[src/rtl/lime_io_pkg.sv]
// Shared constants for the lime I/O port: register map, STATUS layout and
// FIFO sizing.
package lime_io_pkg;

  localparam int DATA_W             = 16;
  localparam int FIFO_DEPTH_DEFAULT = 4;
  // Count field must represent 0..16 inclusive.
  localparam int CNT_W              = 5;

  localparam logic [1:0] ADDR_DATA_IN  = 2'd0;
  localparam logic [1:0] ADDR_STATUS   = 2'd1;
  localparam logic [1:0] ADDR_DATA_OUT = 2'd2;
  localparam logic [1:0] ADDR_RSVD     = 2'd3;

  localparam int ST_NONEMPTY  = 0;
  localparam int ST_OUT_VALID = 1;
  localparam int ST_COUNT_LSB = 2;
  localparam int ST_COUNT_MSB = 6;
  localparam int ST_UNDERFLOW = 7;
  localparam int ST_OVERFLOW  = 8;

endpackage

[src/rtl/lime_io_fifo.sv]
// Host-to-processor input FIFO; the head word is visible combinationally so
// a pop can be captured into the read register on the same edge.
module lime_io_fifo
  import lime_io_pkg::*;
#(
  parameter int DEPTH = FIFO_DEPTH_DEFAULT
) (
  input  logic              clk,
  input  logic              rst,
  input  logic              push,
  input  logic [DATA_W-1:0] wdata,
  input  logic              pop,
  output logic [DATA_W-1:0] head,
  output logic              full,
  output logic              empty,
  output logic [CNT_W-1:0]  count
);

  localparam int PTR_W = $clog2(DEPTH);

  logic [DATA_W-1:0] mem [DEPTH];
  logic [PTR_W-1:0]  wr_ptr;
  logic [PTR_W-1:0]  rd_ptr;
  logic              do_push;
  logic              do_pop;

  assign full    = (count == CNT_W'(DEPTH));
  assign empty   = (count == '0);
  assign do_push = push && !full;
  assign do_pop  = pop && !empty;
  assign head    = mem[rd_ptr];

  // NOTE: storage carries no reset; pointers and count alone define validity.
  always_ff @(posedge clk) begin
    if (do_push) mem[wr_ptr] <= wdata;
  end

  // Power-of-two depth lets the pointers wrap by plain overflow.
  always_ff @(posedge clk) begin
    if (rst) begin
      wr_ptr <= '0;
      rd_ptr <= '0;
      count  <= '0;
    end else begin
      if (do_push) wr_ptr <= wr_ptr + PTR_W'(1);
      if (do_pop)  rd_ptr <= rd_ptr + PTR_W'(1);
      case ({do_push, do_pop})
        2'b10:   count <= count + CNT_W'(1);
        2'b01:   count <= count - CNT_W'(1);
        default: count <= count;
      endcase
    end
  end

endmodule

[src/rtl/lime_io_port.sv]
// Processor-mapped I/O port: input FIFO from the host, a single-word output
// register to the host, and a STATUS register with sticky error flags.
module lime_io_port
  import lime_io_pkg::*;
#(
  parameter int FIFO_DEPTH = FIFO_DEPTH_DEFAULT
) (
  input  logic              CLK,
  input  logic              Reset,
  input  logic [1:0]        io_addr,
  input  logic [DATA_W-1:0] io_wdata,
  input  logic              io_we,
  input  logic              io_re,
  output logic [DATA_W-1:0] io_rdata,
  input  logic [DATA_W-1:0] host_in_data,
  input  logic              host_in_valid,
  output logic              host_in_ready,
  output logic [DATA_W-1:0] main_output,
  output logic              out_valid,
  input  logic              out_ack
);

  logic              fifo_push;
  logic              fifo_pop;
  logic              fifo_full;
  logic              fifo_empty;
  logic [DATA_W-1:0] fifo_head;
  logic [CNT_W-1:0]  fifo_count;

  logic              underflow;
  logic              overflow;
  logic [DATA_W-1:0] status_word;

  logic              rd_data_in;
  logic              wr_data_out;
  logic              wr_status;
  logic              out_load;
  logic              underflow_evt;
  logic              overflow_evt;

  assign host_in_ready = !fifo_full && !Reset;
  assign fifo_push     = host_in_valid && host_in_ready;
  assign rd_data_in    = io_re && (io_addr == ADDR_DATA_IN);
  assign fifo_pop      = rd_data_in && !fifo_empty;

  assign wr_data_out   = io_we && (io_addr == ADDR_DATA_OUT);
  assign wr_status     = io_we && (io_addr == ADDR_STATUS);
  // An ack on the same edge frees the register for the new word.
  assign out_load      = wr_data_out && (!out_valid || out_ack);
  assign underflow_evt = rd_data_in && fifo_empty;
  assign overflow_evt  = wr_data_out && out_valid && !out_ack;

  lime_io_fifo #(
    .DEPTH (FIFO_DEPTH)
  ) u_fifo (
    .clk   (CLK),
    .rst   (Reset),
    .push  (fifo_push),
    .wdata (host_in_data),
    .pop   (fifo_pop),
    .head  (fifo_head),
    .full  (fifo_full),
    .empty (fifo_empty),
    .count (fifo_count)
  );

  // NOTE: every bit gets a default first so no latch is inferred.
  always_comb begin
    status_word                             = '0;
    status_word[ST_NONEMPTY]                = !fifo_empty;
    status_word[ST_OUT_VALID]               = out_valid;
    status_word[ST_COUNT_MSB:ST_COUNT_LSB]  = fifo_count;
    status_word[ST_UNDERFLOW]               = underflow;
    status_word[ST_OVERFLOW]                = overflow;
  end

  always_ff @(posedge CLK) begin
    if (Reset) begin
      io_rdata <= '0;
    end else if (io_re) begin
      case (io_addr)
        ADDR_DATA_IN: io_rdata <= fifo_empty ? '0 : fifo_head;
        ADDR_STATUS:  io_rdata <= status_word;
        default:      io_rdata <= '0;
      endcase
    end
  end

  always_ff @(posedge CLK) begin
    if (Reset) begin
      main_output <= '0;
      out_valid   <= 1'b0;
    end else if (out_load) begin
      main_output <= io_wdata;
      out_valid   <= 1'b1;
    end else if (out_ack) begin
      out_valid   <= 1'b0;
    end
  end

  // NOTE: later non-blocking assignments win, so an error on the same edge as
  // a STATUS write leaves its sticky bit set.
  always_ff @(posedge CLK) begin
    if (Reset) begin
      underflow <= 1'b0;
      overflow  <= 1'b0;
    end else begin
      if (wr_status) begin
        underflow <= 1'b0;
        overflow  <= 1'b0;
      end
      if (underflow_evt) underflow <= 1'b1;
      if (overflow_evt)  overflow  <= 1'b1;
    end
  end

endmodule

[config.mk]
export PLATFORM = ihp-sg13g2
export DESIGN_NAME = lime_io_port
export DESIGN_NICKNAME = d
export VERILOG_FILES = /design/src/rtl/lime_io_pkg.sv /design/src/rtl/lime_io_fifo.sv /design/src/rtl/lime_io_port.sv
export SDC_FILE = /design/constraint.sdc
export NUM_CORES = 1
export LEC_CHECK = 0
export ABC_AREA = 1
export BUFFER_PORTS_ARGS = -buffer_cell sg13g2_buf_2
export CAP_MARGIN = 20
export CORE_MARGIN = 22
export CORE_UTILIZATION = 35
export CTS_CLUSTER_SIZE = 4
export DETAILED_ROUTE_END_ITERATION = 16
export HOLD_SLACK_MARGIN = 0.1
export SLEW_MARGIN = 20
export SYNTH_ARGS = -nofsm -noshare
export SYNTH_HDL_FRONTEND = slang
export SYNTH_SLANG_ARGS = --single-unit
[constraint.sdc]
create_clock -name CLK -period 1 [get_ports CLK]
set_input_delay 0.1 -clock CLK [delete_from_list [all_inputs] [get_ports CLK]]
set_output_delay 0.1 -clock CLK [all_outputs]
set_load 0.05 [all_outputs]
-- Yosys cells after proc, flatten, opt, wreduce, memory -nomap -nowiden
Memories as Yosys holds them, arrays and structs flattened. A register that Yosys moved wholly into a read port is not among the register bits.
Cells that the tools add are included.
W data, S select, Z words.
- register bits: 44
- memory bits (writable): 64
- bits of input ports: 40
- word-level logic and storage cells: 54
- memories kept: 1
- memories (name ; depth ; bits a word ; read ports ; clocked after memory_dff ; write ports ; RTL line ; text):
    u_fifo.mem ; 4 ; 16 ; 1 ; 1 ; 1 ; lime_io_fifo.sv:21 ; logic [DATA_W-1:0] mem [DEPTH];
- add/sub/neg operators: 4
- equal/unequal tests: 5
- multiplexer cells: 12
- reductions and logical operators: 24
- operator list (cell ; number):
    $pmux W16 S2 ; 1
    $mux W16 ; 1
    $logic_and A1 B1 Y1 ; 12
    $pmux W5 S2 ; 1
    $reduce_bool A2 Y1 ; 4
    $mux W1 ; 7
    $add A5 B1 Y5 const B ; 1
    $eq A5 B3 Y1 const B ; 1
    $logic_not A1 Y1 ; 5
    $logic_not A5 Y1 ; 1
    $sub A5 B1 Y5 const B ; 1
    $add A2 B1 Y2 const B ; 2
    $eq A2 B1 Y1 const B ; 2
    $eq A2 B2 Y1 const B ; 2
    $mux W2 ; 2
    $logic_not A2 Y1 ; 1
    $logic_or A1 B1 Y1 ; 1

-- Longest topological paths before layout
Gate-level depths: netlist of the first run.
- word-level depth: 7
- mapped depth: 13

-- Cells and area by module
A second synthesis of the first run with hierarchy kept.
- cells, all modules: 600
- area total of the unflattened synthesis: 9564.9 um2
- modules (own cells, without submodules) (module ; instances ; cells an instance ; area each (um2)):
    lime_io_fifo ; 1 ; 395 ; 6304.4
    lime_io_port ; 1 ; 205 ; 3260.5

-- Worst setup path after synthesis of the first run
Ideal clock, no wire load.
- kind: register -> register
- from: reg u_fifo.count[2]
- to: reg u_fifo.count[4]
- data arrival time: 1019 ps
- setup slack: -139 ps
- cell stages (with the launch flop): 11
- clock period less this slack: 1139 ps
- cell sequence: dfrbpq_1 -> inv_2 -> nor2_2 -> nand3_1 -> nand3_1 -> nand2_2 -> xnor2_1 -> o21ai_1 -> nand2_1 -> nand2b_1 -> nor2b_2
- cells in the longest elaborated chain, start to end: 7
- elaborated cells between the ends (all ways): 15
- those cells by class: 2 x add/sub; 3 x eq/ne; 1 x mux; 9 x reduce/logical
- ends and longest elaborated chain (item ; RTL line ; text):
    start: declaration ; lime_io_fifo.sv:16 ; output logic [CNT_W-1:0] count
    start signal: assignment ; lime_io_fifo.sv:48 ; 2'b10: count <= count + CNT_W'(1);
    start signal: assignment ; lime_io_fifo.sv:49 ; 2'b01: count <= count - CNT_W'(1);
    start signal: assignment ; lime_io_fifo.sv:50 ; default: count <= count;
    $eq A5 B3 Y1 ; lime_io_fifo.sv:27 ; assign full = (count == CNT_W'(DEPTH));
    $logic_not A1 Y1 ; lime_io_fifo.sv:29, lime_io_port.sv:41 ;
    $logic_and A1 B1 Y1 ; lime_io_port.sv:41 ; assign host_in_ready = !fifo_full && !Reset;
    $logic_and A1 B1 Y1 ; lime_io_port.sv:42 ; assign fifo_push = host_in_valid && host_in_ready;
    $logic_and A1 B1 Y1 ; lime_io_fifo.sv:29 ; assign do_push = push && !full;
    $eq A2 B1 Y1 / $eq A2 B2 Y1 (equally long branches) ; lime_io_fifo.sv:47 ; case ({do_push, do_pop})
    $pmux W5 S2 / $reduce_bool A2 Y1 (equally long branches) ; n/a ;
Several ways; a longest one is shown, not always the timed one.
A chain may end at the register's enable or synchronous reset.

-- Worst setup path in the final report of the first run
- from: reg u_fifo.count[2]
- to: out host_in_ready
- cells in the longest elaborated chain, start to end: 3
- ends and longest elaborated chain (item ; RTL line ; text):
    $eq A5 B3 Y1 ; lime_io_fifo.sv:27 ;
    $logic_not A1 Y1 ; lime_io_port.sv:41 ;
    $logic_and A1 B1 Y1 ; lime_io_port.sv:41 ;
    end: declaration ; lime_io_port.sv:17 ; output logic host_in_ready,
No other way between the ends.

==> results of run 1 <==
-- cell families (layout without fill, tap and decap cells) --
logic type / after synthesis / after routing / share of synthesized area, %
other cells: 1 / 110 / 0.0782
compound gates: 211 / 211 / 20.7
buf+inv: 102 / 321 / 7.55
simple gates: 154 / 154 / 13.1
flops: 110 / 110 / 58.1
xor+xnor: 3 / 3 / 0.469
-- cell usage in the layout (no fill, tap or decap), types with 17 or more instances in the layout --
| cell type | instances |
|---|---|
| sg13g2_nor2_1 | 19 |
| sg13g2_nand2_2 | 17 |
| sg13g2_dfrbpq_1 | 107 |
| sg13g2_a21oi_1 | 61 |
| sg13g2_nand2_1 | 86 |
| sg13g2_buf_1 | 64 |
| sg13g2_buf_2 | 87 |
| sg13g2_buf_8 | 30 |
| sg13g2_o21ai_1 | 142 |
| sg13g2_tiehi | 110 |
| sg13g2_buf_16 | 24 |
| sg13g2_dlygate4sd3_1 | 37 |
| sg13g2_inv_1 | 58 |
-- worst max-delay path by stage --
| stage | end | slack (ns) | cells past startpoint |
|---|---|---|---|
| 3_3_place_gp | u_fifo.count[4] | -0.16 | 11 |
| 6_report | host_in_ready | -0.27 | 10 |
| 5_1_grt | u_fifo.count[4] | -0.40 | 10 |
| 4_1_cts | u_fifo.count[4] | -0.18 | 9 |
| 2_1_floorplan | u_fifo.count[4] | -0.14 | 10 |
| 3_5_place_dp | u_fifo.count[4] | -0.21 | 10 |
-- synth_stat cells (2+ instances only) --
cell type / n
sg13g2_nor2b_2: 2
sg13g2_o21ai_1: 142
sg13g2_dfrbpq_1: 110
sg13g2_inv_2: 4
sg13g2_nor3_1: 5
sg13g2_nand3_1: 6
sg13g2_buf_1: 19
sg13g2_nand2_2: 4
sg13g2_buf_2: 11
sg13g2_a21oi_1: 67
sg13g2_inv_1: 62
sg13g2_nand2b_1: 6
sg13g2_nor2_1: 22
sg13g2_nor2_2: 5
sg13g2_xnor2_1: 2
sg13g2_buf_4: 5
sg13g2_nand2_1: 99
-- stage by stage --
| step | cells | power (mW) | worst slack, ns | utilization [%] | TNS (ns) |
|---|---|---|---|---|---|
| 2_1_floorplan | 690 | 7.71 | -0.136 | - | -1.69 |
| 6_report | 909 | 12.2 | -0.270 | 53.1 | -12.48 |
| 3_3_place_gp | 824 | 8.10 | -0.164 | 44.4 | -7.67 |
| 5_1_grt | 909 | 12.6 | -0.403 | 53.1 | -20.64 |
| 3_5_place_dp | 825 | 8.13 | -0.209 | 44.4 | -9.89 |
| 4_1_cts | 901 | 12.2 | -0.184 | 51.5 | -7.71 |
-- critical path, stage by stage (launching register included) --
cell and delay [ns]:
sg13g2_dfrbpq_2 0.19, sg13g2_inv_2 0.04, sg13g2_nor2_2 0.06, sg13g2_nand3_1 0.09, sg13g2_buf_1 0.09, sg13g2_buf_1 0.06
sg13g2_buf_1 0.06, sg13g2_buf_1 0.06, sg13g2_buf_1 0.06, sg13g2_and2_1 0.08, sg13g2_buf_8 0.09
-- cell type report --
type	instances	share of cell area (%)
Clock buffer	30	6.16
Clock inverter	2	0.0794
Inverter	66	2.81
Multi-Input combinational cell	368	24.1
Sequential cell	110	39.4
Tie cell	110	5.82
Timing Repair Buffer	223	21.7
-- state kept, by name (all words and copies together) (netlist names), named ones only --
| name | count |
|---|---|
| io_rdata | 16 |
| main_output | 16 |
| out_valid | 1 |
| overflow | 1 |
| u_fifo.count | 5 |
| u_fifo.mem | 64 |
| u_fifo.rd_ptr | 2 |
| u_fifo.wr_ptr | 2 |
| underflow | 1 |
-- power groups by stage --
| stage | Combinational [mW] | Clock, mW | Sequential, mW |
|---|---|---|---|
| 2_1_floorplan | 0.660 | 0 | 7.05 |
| 6_report | 1.37 | 3.84 | 6.96 |
| 3_5_place_dp | 1.13 | 0 | 7.00 |
| 5_1_grt | 1.52 | 4.09 | 7.00 |
| 3_3_place_gp | 1.11 | 0 | 7.00 |
| 4_1_cts | 1.27 | 3.92 | 6.95 |
-- routing by layer --
layer | track usage (%) | wire length, um
Metal2 | 14.4 | 10200
Metal5 | 0 | 0
Metal4 | 0 | 256
Metal3 | 9.83 | 8520
-- repair_timing --
item / CTS / global route
hold buffers: 37 / 0
setup buffers: 9 / 16
resized for setup: 40 / 60
pin swaps: 8 / 18
endpoints found under the setup margin: 92 / 97
endpoints found under the hold margin: 84 / 0
cloned: 0 / 0
==> results.cfg, run 1 <==
[outcome]
outcome = finished with violations
failed_checks = max-fanout violations, negative setup slack

[layout]
layout.cell_area.non_filler_um2 = 13700
antenna_cells_inserted = 0
design.final.nets = 936
seqCellArea_um2 = 5390
area_growth_syn_to_layout_pct = 47.7
num-fill-cells = 1434
multi_input_comb_area_um2 = 3300
final_layout_size_suffix_gt1_share_pct = 22.6

[logic_synthesis]
synth_cell_type_count = 27
netlist_area_um2 = 9280
post_synth.cell_area_avg_um2 = 16.0
synth-seq-area-share_pct = 58.1
yosysWarningCount = 1
synth_largest_area_cell = sg13g2_dfrbpq_1
postSynthRegisterBits = 110
netlist.area_leader.share_pct = 58.1
dominantRegCellSynth = sg13g2_dfrbpq_1
synthTopCellsByArea = sg13g2_dfrbpq_1 (58%), sg13g2_o21ai_1 (14%), sg13g2_nand2_1 (7.7%)
synth_cells = 581

[placed_design]
place_area_um2 = 11500
place.port_buffers = 73
gp_congestion = 0.528
hpwl_um = 13900

[global_route]
total_track_usage_pct = 5.92
first_global_vias = 4720
pin_count_of_the_biggest_net_entering_global_routing = 17
grt_first_pass_wirelength_um = 29200
overflow = 0
antenna_found_initial = 0

[hold_path]
hold_path_startpoint = io_re
min-delay-path-class = in -> reg
hold-path-endpoint = io_rdata[0]
hold_depth = 4

[pwr]
internal_power_mw = 9.94
switching_power_mw = 2.22
power.sequential.fraction_pct = 57.2
ir_worst_vdd_mv = 16.2
power.share.switching_pct = 18.3
power_leakage_nw = 862
powerDensity_nw_per_um2 = 887
comb_pwr_share_pct = 11.3
p_clk_share_pct = 31.5

[clocking]
cts.root.buffer_cell = sg13g2_buf_8
cts_tree = built
cts_made_buffers = 17
cts.path.max_buffers = 2
clock-sinks = 110
worst_skew_pair.late_latency_ns = 0.31
cts.htree.levels = 4
path_clk_slew_ns = 0.03

[sta]
tightest_slew_ns = 0.235
finalWorstSetupSlack_ns = -0.270
min_period_ns = 1.27
finalCritPeriodShare_pct = 127
fanout_violations = 1
worst_clock_skew_ns = 0.0208
rsz0062_at_grt = true
max_freq_mhz = 787
report.final.slew_viol_count = 0
max_slew_margin_pct = 90.6
holdWs_ns = 0.134
final-setup-viol-count = 74
report.final.hold_viol_count = 0

[floorplanning]
die_w_um = 207
die-height_um = 207
ioPinCount = 74
die-area_um2 = 42800
core_area_um2 = 25800
rows = 42
initial_utilization_pct = 35.9
tap_cells = 0

[worst_setup_path]
worst_r2r_endpoint = u_fifo.count[1]
rr_startpoint = u_fifo.count[2]
cp-startpoint = u_fifo.count[2]
cp.arrival_ns = 1.17
end_kind = output port
startpoint_type = flop
worst-path-max-fanout = 3
r2r.worst_path.cells = 13
worst-setup-path-type = reg -> out
crit_required_ns = 0.90
r2r_slack_ns = -0.27

[drt]
wire_length_reported_by_the_detailed_router_um = 19000
via_count = 4525
drt_pre_antenna_iters = 4
drc_errors = 0
route.detailed.wl_per_inst_um = 20.9
initialDrtViolationCount = 178
count_of_antenna_violating_nets_left_after_detailed_routing = 0
detail_route.vias_per_cell = 4.98

[job]
maxCapViolations = 0
Note: power is estimated with default switching activity, not from simulation.
==> run 2, diff against run 1 <==
- CTS_BUF_LIST: default -> sg13g2_buf_4
- GPL_TIMING_DRIVEN: default -> 0
==> run 2 against run 1 <==
  * First-iteration DRC count increased by 37%
  * Total power shrank 17%
  * Critical endpoint is now u_fifo.mem[1][4]
  * Clock power down 57%
  * Sequential power barely moved
  * Global-route usage increased by 0.97 points
  * Routed wire length up 23%
  * Setup slack worse by 0.032 ns
  * Highest routed layer is now Metal5
  * The run still ends with max-fanout violations, negative setup slack unresolved
==> results.cfg, run 2 (same netlist as run 1, synthesis figures left out) <==
[layout]
max_ffs_per_register = 64
most_common_cell_after_layout_fill_and_taps_aside = sg13g2_o21ai_1
top_register = u_fifo.mem
area_growth_syn_to_layout_pct = 50.5
most-common-layout-cells = sg13g2_o21ai_1 (142), sg13g2_tiehi (110), sg13g2_dfrbpq_1 (102), sg13g2_buf_2 (86), sg13g2_nand2_1 (74)
final_layout_size_suffix_gt1_share_pct = 25.4
multi_input_comb_area_um2 = 3350
design.final.nets = 957
num-fill-cells = 1417
biggestRegsByFlops = u_fifo.mem: 64 flops, io_rdata: 16 flops, main_output: 16 flops
antenna_cells_inserted = 0
layout.cell_area.non_filler_um2 = 14000
seqCellArea_um2 = 5400

[worst_setup_path]
crit_path_leading_delay_family = buffers and inverters
worst-setup-path-type = reg -> reg
rr_startpoint = u_fifo.count[2]
worst-path-buf-inv = 6
r2r.worst_path.cells = 12
crit_path_top_delay_cell = sg13g2_dfrbpq_2
cp-startpoint = u_fifo.count[2]
number_of_logic_stages_on_the_critical_path_including_buffering = 12
startpoint_type = flop
end_kind = flop
crit_path_cell_trace = inv_4, nor2_2, nand3_1, nand3_1, buf_4, buf_4, nor2_2, nand2_2, buf_8, buf_8, buf_16, o21ai_1
cpPeakStageDelay_ns = 0.21
worst-path-max-fanout = 8
crit_required_ns = 1.18
cp.arrival_ns = 1.48

[drt]
count_of_antenna_violating_nets_left_after_detailed_routing = 0
drc_errors = 0
wire_length_reported_by_the_detailed_router_um = 23300
via_count = 4897
drt_pre_antenna_iters = 4
route.detailed.wl_per_inst_um = 25.0
detail_route.vias_per_cell = 5.27
initialDrtViolationCount = 243

[floorplanning]
die-height_um = 207
die-area_um2 = 42800
die_w_um = 207
tap_cells = 0
rows = 42
core_area_um2 = 25800
ioPinCount = 74
initial_utilization_pct = 35.9

[placed_design]
place_area_um2 = 11000
gp_congestion = 0.518
hpwl_um = 15800
pre_cts_ws_ns = -0.597
place.port_buffers = 72

[pwr]
powerDensity_nw_per_um2 = 725
ir_worst_vdd_mv = 17.7
power_leakage_nw = 845

[hold_path]
min-delay-path-class = in -> reg
hold_path_startpoint = io_addr[0]
hold_depth = 5

[sta]
final-setup-viol-count = 90
fanout_violations = 1
finalWorstSetupSlack_ns = -0.302
max_slew_margin_pct = 90.8
worst_clock_skew_ns = 0.00947
max_freq_mhz = 768
finalCritPeriodShare_pct = 130
report.final.hold_viol_count = 0
report.final.slew_viol_count = 0
setup_tns_ns = -16.22
min_period_ns = 1.30
rsz0062_at_grt = true
tightest_slew_ns = 0.231

[clocking]
cts_made_buffers = 17
cts.htree.levels = 4
cts.root.buffer_cell = sg13g2_buf_4
path_clk_slew_ns = 0.06
worst_skew_pair.late_latency_ns = 0.31
cts.path.max_buffers = 2
clock-sinks = 110
cts_tree = built

[global_route]
pin_count_of_the_biggest_net_entering_global_routing = 17
antenna_found_initial = 0
grt_first_pass_wirelength_um = 33100
overflow = 0
first_global_vias = 4832
total_track_usage_pct = 6.90

[outcome]
outcome = finished with violations
failed_checks = max-fanout violations, negative setup slack

[job]
maxCapViolations = 0
[run 2: changes by cell type in the layout (fill, tap and decap cells not counted), moves of 3 or more]
| cell | before | now |
|---|---|---|
| sg13g2_buf_4 | 11 | 26 |
| sg13g2_buf_1 | 64 | 50 |
| sg13g2_inv_1 | 58 | 71 |
| sg13g2_nand2_1 | 86 | 74 |
| sg13g2_nand2_2 | 17 | 29 |
| sg13g2_dlygate4sd3_1 | 37 | 45 |
| sg13g2_buf_16 | 24 | 19 |
| sg13g2_buf_8 | 30 | 35 |
| sg13g2_dfrbpq_1 | 107 | 102 |
| sg13g2_dfrbpq_2 | 3 | 8 |
| sg13g2_a21oi_1 | 61 | 58 |
| sg13g2_a21oi_2 | 7 | 10 |
[run 2: per-layer routing]
layer	wire [um]	track usage, %
Metal5	16	0
Metal4	940	0.177
Metal3	9780	11.1
Metal2	12500	16.9
[run 2: area by class of cell]
cell class              count  share of cell area (%)
inverters                  66                    2.81
clock buffers              17                    1.77
multi-input cells         368                    24.0
clock inverters            15                   0.584
tie cells                 110                    5.72
plain buffers              32                    4.64
repair buffers            212                    21.8
flip-flops and latches    110                    38.7
[run 2: final timing paths]
path / endpoint / slack, ns
worst min-delay path: overflow / 0.11
worst min register to register: u_fifo.mem[0][6] / 0.29
worst max-delay path: u_fifo.mem[1][4] / -0.30
worst max register to register: u_fifo.mem[1][4] / -0.30
[run 2: worst register-to-register path: stages (launching register included)]
cell and delay (ns):
sg13g2_dfrbpq_2 0.21, sg13g2_inv_4 0.03, sg13g2_nor2_2 0.03, sg13g2_nand3_1 0.05
sg13g2_nand3_1 0.08, sg13g2_buf_4 0.09, sg13g2_buf_4 0.08, sg13g2_nor2_2 0.11
sg13g2_nand2_2 0.13, sg13g2_buf_8 0.11, sg13g2_buf_8 0.08, sg13g2_buf_16 0.08
sg13g2_o21ai_1 0.10
[run 2: power by group]
part           internal (mW)  switching [mW]
Clock                  0.669            1.00
Sequential              6.72           0.222
Combinational          0.713           0.800
[run 2: repair_timing]
action                                 4_1_cts  5_1_grt
hold buffers                                43        4
resized for setup                          107      104
setup endpoints to repair                  105      105
setup buffers                               30       44
endpoints found under the hold margin       92       14
pin swaps                                   17       38
gates cloned                                 0        0
[run 2: per-stage QoR]
stage               instances  hold slack (ns)  util (%)  power [mW]
floorplan                 690            0.241         -        7.71
global placement          762            0.269      41.7        8.02
detailed placement        794            0.277      42.6        8.08
CTS                       897            0.100      50.2        9.92
global route              930           0.0990      54.1        10.5
finish                    930            0.106      54.1        10.1
==> run 3, diff against run 2 <==
- MAX_ROUTING_LAYER: default -> Metal4
- SLEW_MARGIN: 20 -> 40
==> run 3 against run 2 <==
  * Global-route usage up 2.7 points
  * Clock power hardly changed
  * Die area stayed put
  * The run still ends with max-fanout violations, negative setup slack unresolved
  * First-iteration DRC count decreased by 9.5%
  * Setup slack gained 0.062 ns
  * Routed wire length decreased by 2.5%
  * Hold slack worse by 0.0020 ns
  * Sequential power hardly changed
  * Fmax grew 5.0%
==> results.cfg, run 3 (same netlist as run 1, synthesis figures left out) <==
[floorplanning]
die-area_um2 = 42800
ioPinCount = 74
rows = 42
core_area_um2 = 25800
die-height_um = 207
die_w_um = 207
initial_utilization_pct = 35.9
tap_cells = 0

[worst_setup_path]
worst_r2r_endpoint = u_fifo.mem[1][5]
crit_required_ns = 1.17
worst-path-max-fanout = 8
r2r_slack_ns = -0.24
startpoint_type = flop
end_kind = flop
rr_startpoint = u_fifo.count[2]
cp.arrival_ns = 1.41
r2r.worst_path.cells = 10
worst-setup-path-type = reg -> reg

[drt]
wire_length_reported_by_the_detailed_router_um = 22700
drt_pre_antenna_iters = 4
drc_errors = 0
detail_route.vias_per_cell = 5.23
count_of_antenna_violating_nets_left_after_detailed_routing = 0
route.detailed.wl_per_inst_um = 24.7
initialDrtViolationCount = 220
via_count = 4812

[clocking]
cts_made_buffers = 17
cts.htree.levels = 4
path_clk_slew_ns = 0.06
cts.root.buffer_cell = sg13g2_buf_4
clock-sinks = 110
worst_skew_pair.late_latency_ns = 0.31
cts_tree = built
cts.path.max_buffers = 2

[placed_design]
pre_cts_ws_ns = -0.597
place.port_buffers = 72
hpwl_um = 15800
gp_congestion = 0.642
dp.cells = 794

[sta]
min_period_ns = 1.24
max_slew_margin_pct = 91.8
worst_clock_skew_ns = 0.0118
finalCritPeriodShare_pct = 124
holdWs_ns = 0.104
tightest_slew_ns = 0.205
fanout_violations = 1
report.final.slew_viol_count = 0
finalWorstSetupSlack_ns = -0.240
rsz0062_at_grt = true
report.final.hold_viol_count = 0
max_freq_mhz = 807
final-setup-viol-count = 88

[layout]
antenna_cells_inserted = 0
biggestRegsByFlops = u_fifo.mem: 64 flops, io_rdata: 16 flops, main_output: 16 flops
top_register = u_fifo.mem
area_growth_syn_to_layout_pct = 48.2
final_layout_size_suffix_gt1_share_pct = 23.8
max_ffs_per_register = 64
layoutNonFillerInstCount = 920
post-route-util_pct = 53.2
most-common-layout-cells = sg13g2_o21ai_1 (142), sg13g2_tiehi (110), sg13g2_dfrbpq_1 (102), sg13g2_buf_2 (83), sg13g2_nand2_1 (83)
design.final.nets = 947
most_common_cell_after_layout_fill_and_taps_aside = sg13g2_o21ai_1
num-fill-cells = 1429

[hold_path]
hold-path-endpoint = overflow
min-delay-path-class = in -> reg
hold_depth = 5
hold_path_startpoint = io_addr[0]

[pwr]
comb_pwr_share_pct = 14.4
internal_power_mw = 8.06
power.share.switching_pct = 20.0
p_clk_share_pct = 16.7
switching_power_mw = 2.01
powerDensity_nw_per_um2 = 732
power.sequential.fraction_pct = 68.9
ir_worst_vdd_mv = 12.7
power_leakage_nw = 856

[global_route]
grt_first_pass_wirelength_um = 33200
total_track_usage_pct = 9.56
pin_count_of_the_biggest_net_entering_global_routing = 17
first_global_vias = 4867
antenna_found_initial = 0
overflow = 0

[outcome]
failed_checks = max-fanout violations, negative setup slack
outcome = finished with violations

[job]
maxCapViolations = 0
==> run 3: cell count changes in the layout (fill, tap and decap cells not counted), moves of 2 or more <==
cell and delta:
sg13g2_nand2_1 +9, sg13g2_buf_1 -3, sg13g2_buf_2 -3, sg13g2_nand2_2 -9, sg13g2_buf_16 -2
==> run 3: timing repair <==
item | CTS | global route
endpoints found under the hold margin | 92 | 14
hold buffers | 43 | 4
endpoints found under the setup margin | 105 | 105
setup buffers | 30 | 35
pin swaps | 17 | 36
gates resized for setup | 107 | 87
==> run 3: how the worst max path moves through the flow <==
stage	slack (ns)	to	from	depth (start not counted)
after floorplan	-0.14	u_fifo.count[4]	u_fifo.count[2]	10
after global placement	-0.39	io_rdata[8]	flop	8
after detailed placement	-0.60	io_rdata[8]	flop	10
after CTS	-0.24	u_fifo.count[4]	u_fifo.count[2]	11
after global routing	-0.38	u_fifo.mem[0][13]	u_fifo.count[2]	10
final	-0.24	u_fifo.mem[1][5]	u_fifo.count[2]	10
==> run 3: through the flow <==
step,TNS [ns],cell area (um^2),power (mW)
finish,-13.98,13800,10.1
global route,-24.43,13800,10.4
CTS,-12.31,13000,9.92
detailed placement,-35.51,11000,8.08
global placement,-20.34,10800,8.02
floorplan,-1.69,10100,7.71
==> run 3: power by group through the flow <==
stage                     sequential, mW  clock [mW]  combinational, mW
after CTS                           6.91        1.71               1.31
after floorplan                     7.05           0              0.660
after global routing                6.96        1.86               1.61
final                               6.93        1.68               1.45
after detailed placement            7.00           0               1.08
after global placement              6.98           0               1.04
==> run 3: area by class of cell <==
class                   instances  area, um^2  share of cell area, %
repair buffers                203        2920                   21.2
multi-input cells             368        3310                   24.1
inverters                      66         390                   2.84
flip-flops and latches        110        5400                   39.3
tie cells                     110         798                   5.80
clock buffers                  17         247                   1.79
clock inverters                15        81.6                  0.594
plain buffers                  31         599                   4.35
==> run 3: critical path, stage by stage, from the launching register on <==
cell and delay [ns]:
sg13g2_dfrbpq_2 0.21, sg13g2_inv_4 0.03, sg13g2_nor2_2 0.02, sg13g2_nand3_1 0.05, sg13g2_nand3_1 0.16, sg13g2_nor2_2 0.15, sg13g2_nand2_2 0.11, sg13g2_buf_8 0.11
sg13g2_buf_16 0.08, sg13g2_buf_16 0.07, sg13g2_o21ai_1 0.12
==> run 3: routing by layer <==
metal / wire length, um / part of all wire, % / GRT usage [%] / up-vias
Metal1: - / - / - / 2554
Metal4: 894 / 3.9 / 0.177 / 0
Metal3: 9700 / 43 / 11.0 / 145
Metal5: 0 / 0 / - / -
Metal2: 12100 / 53 / 17.0 / 2113
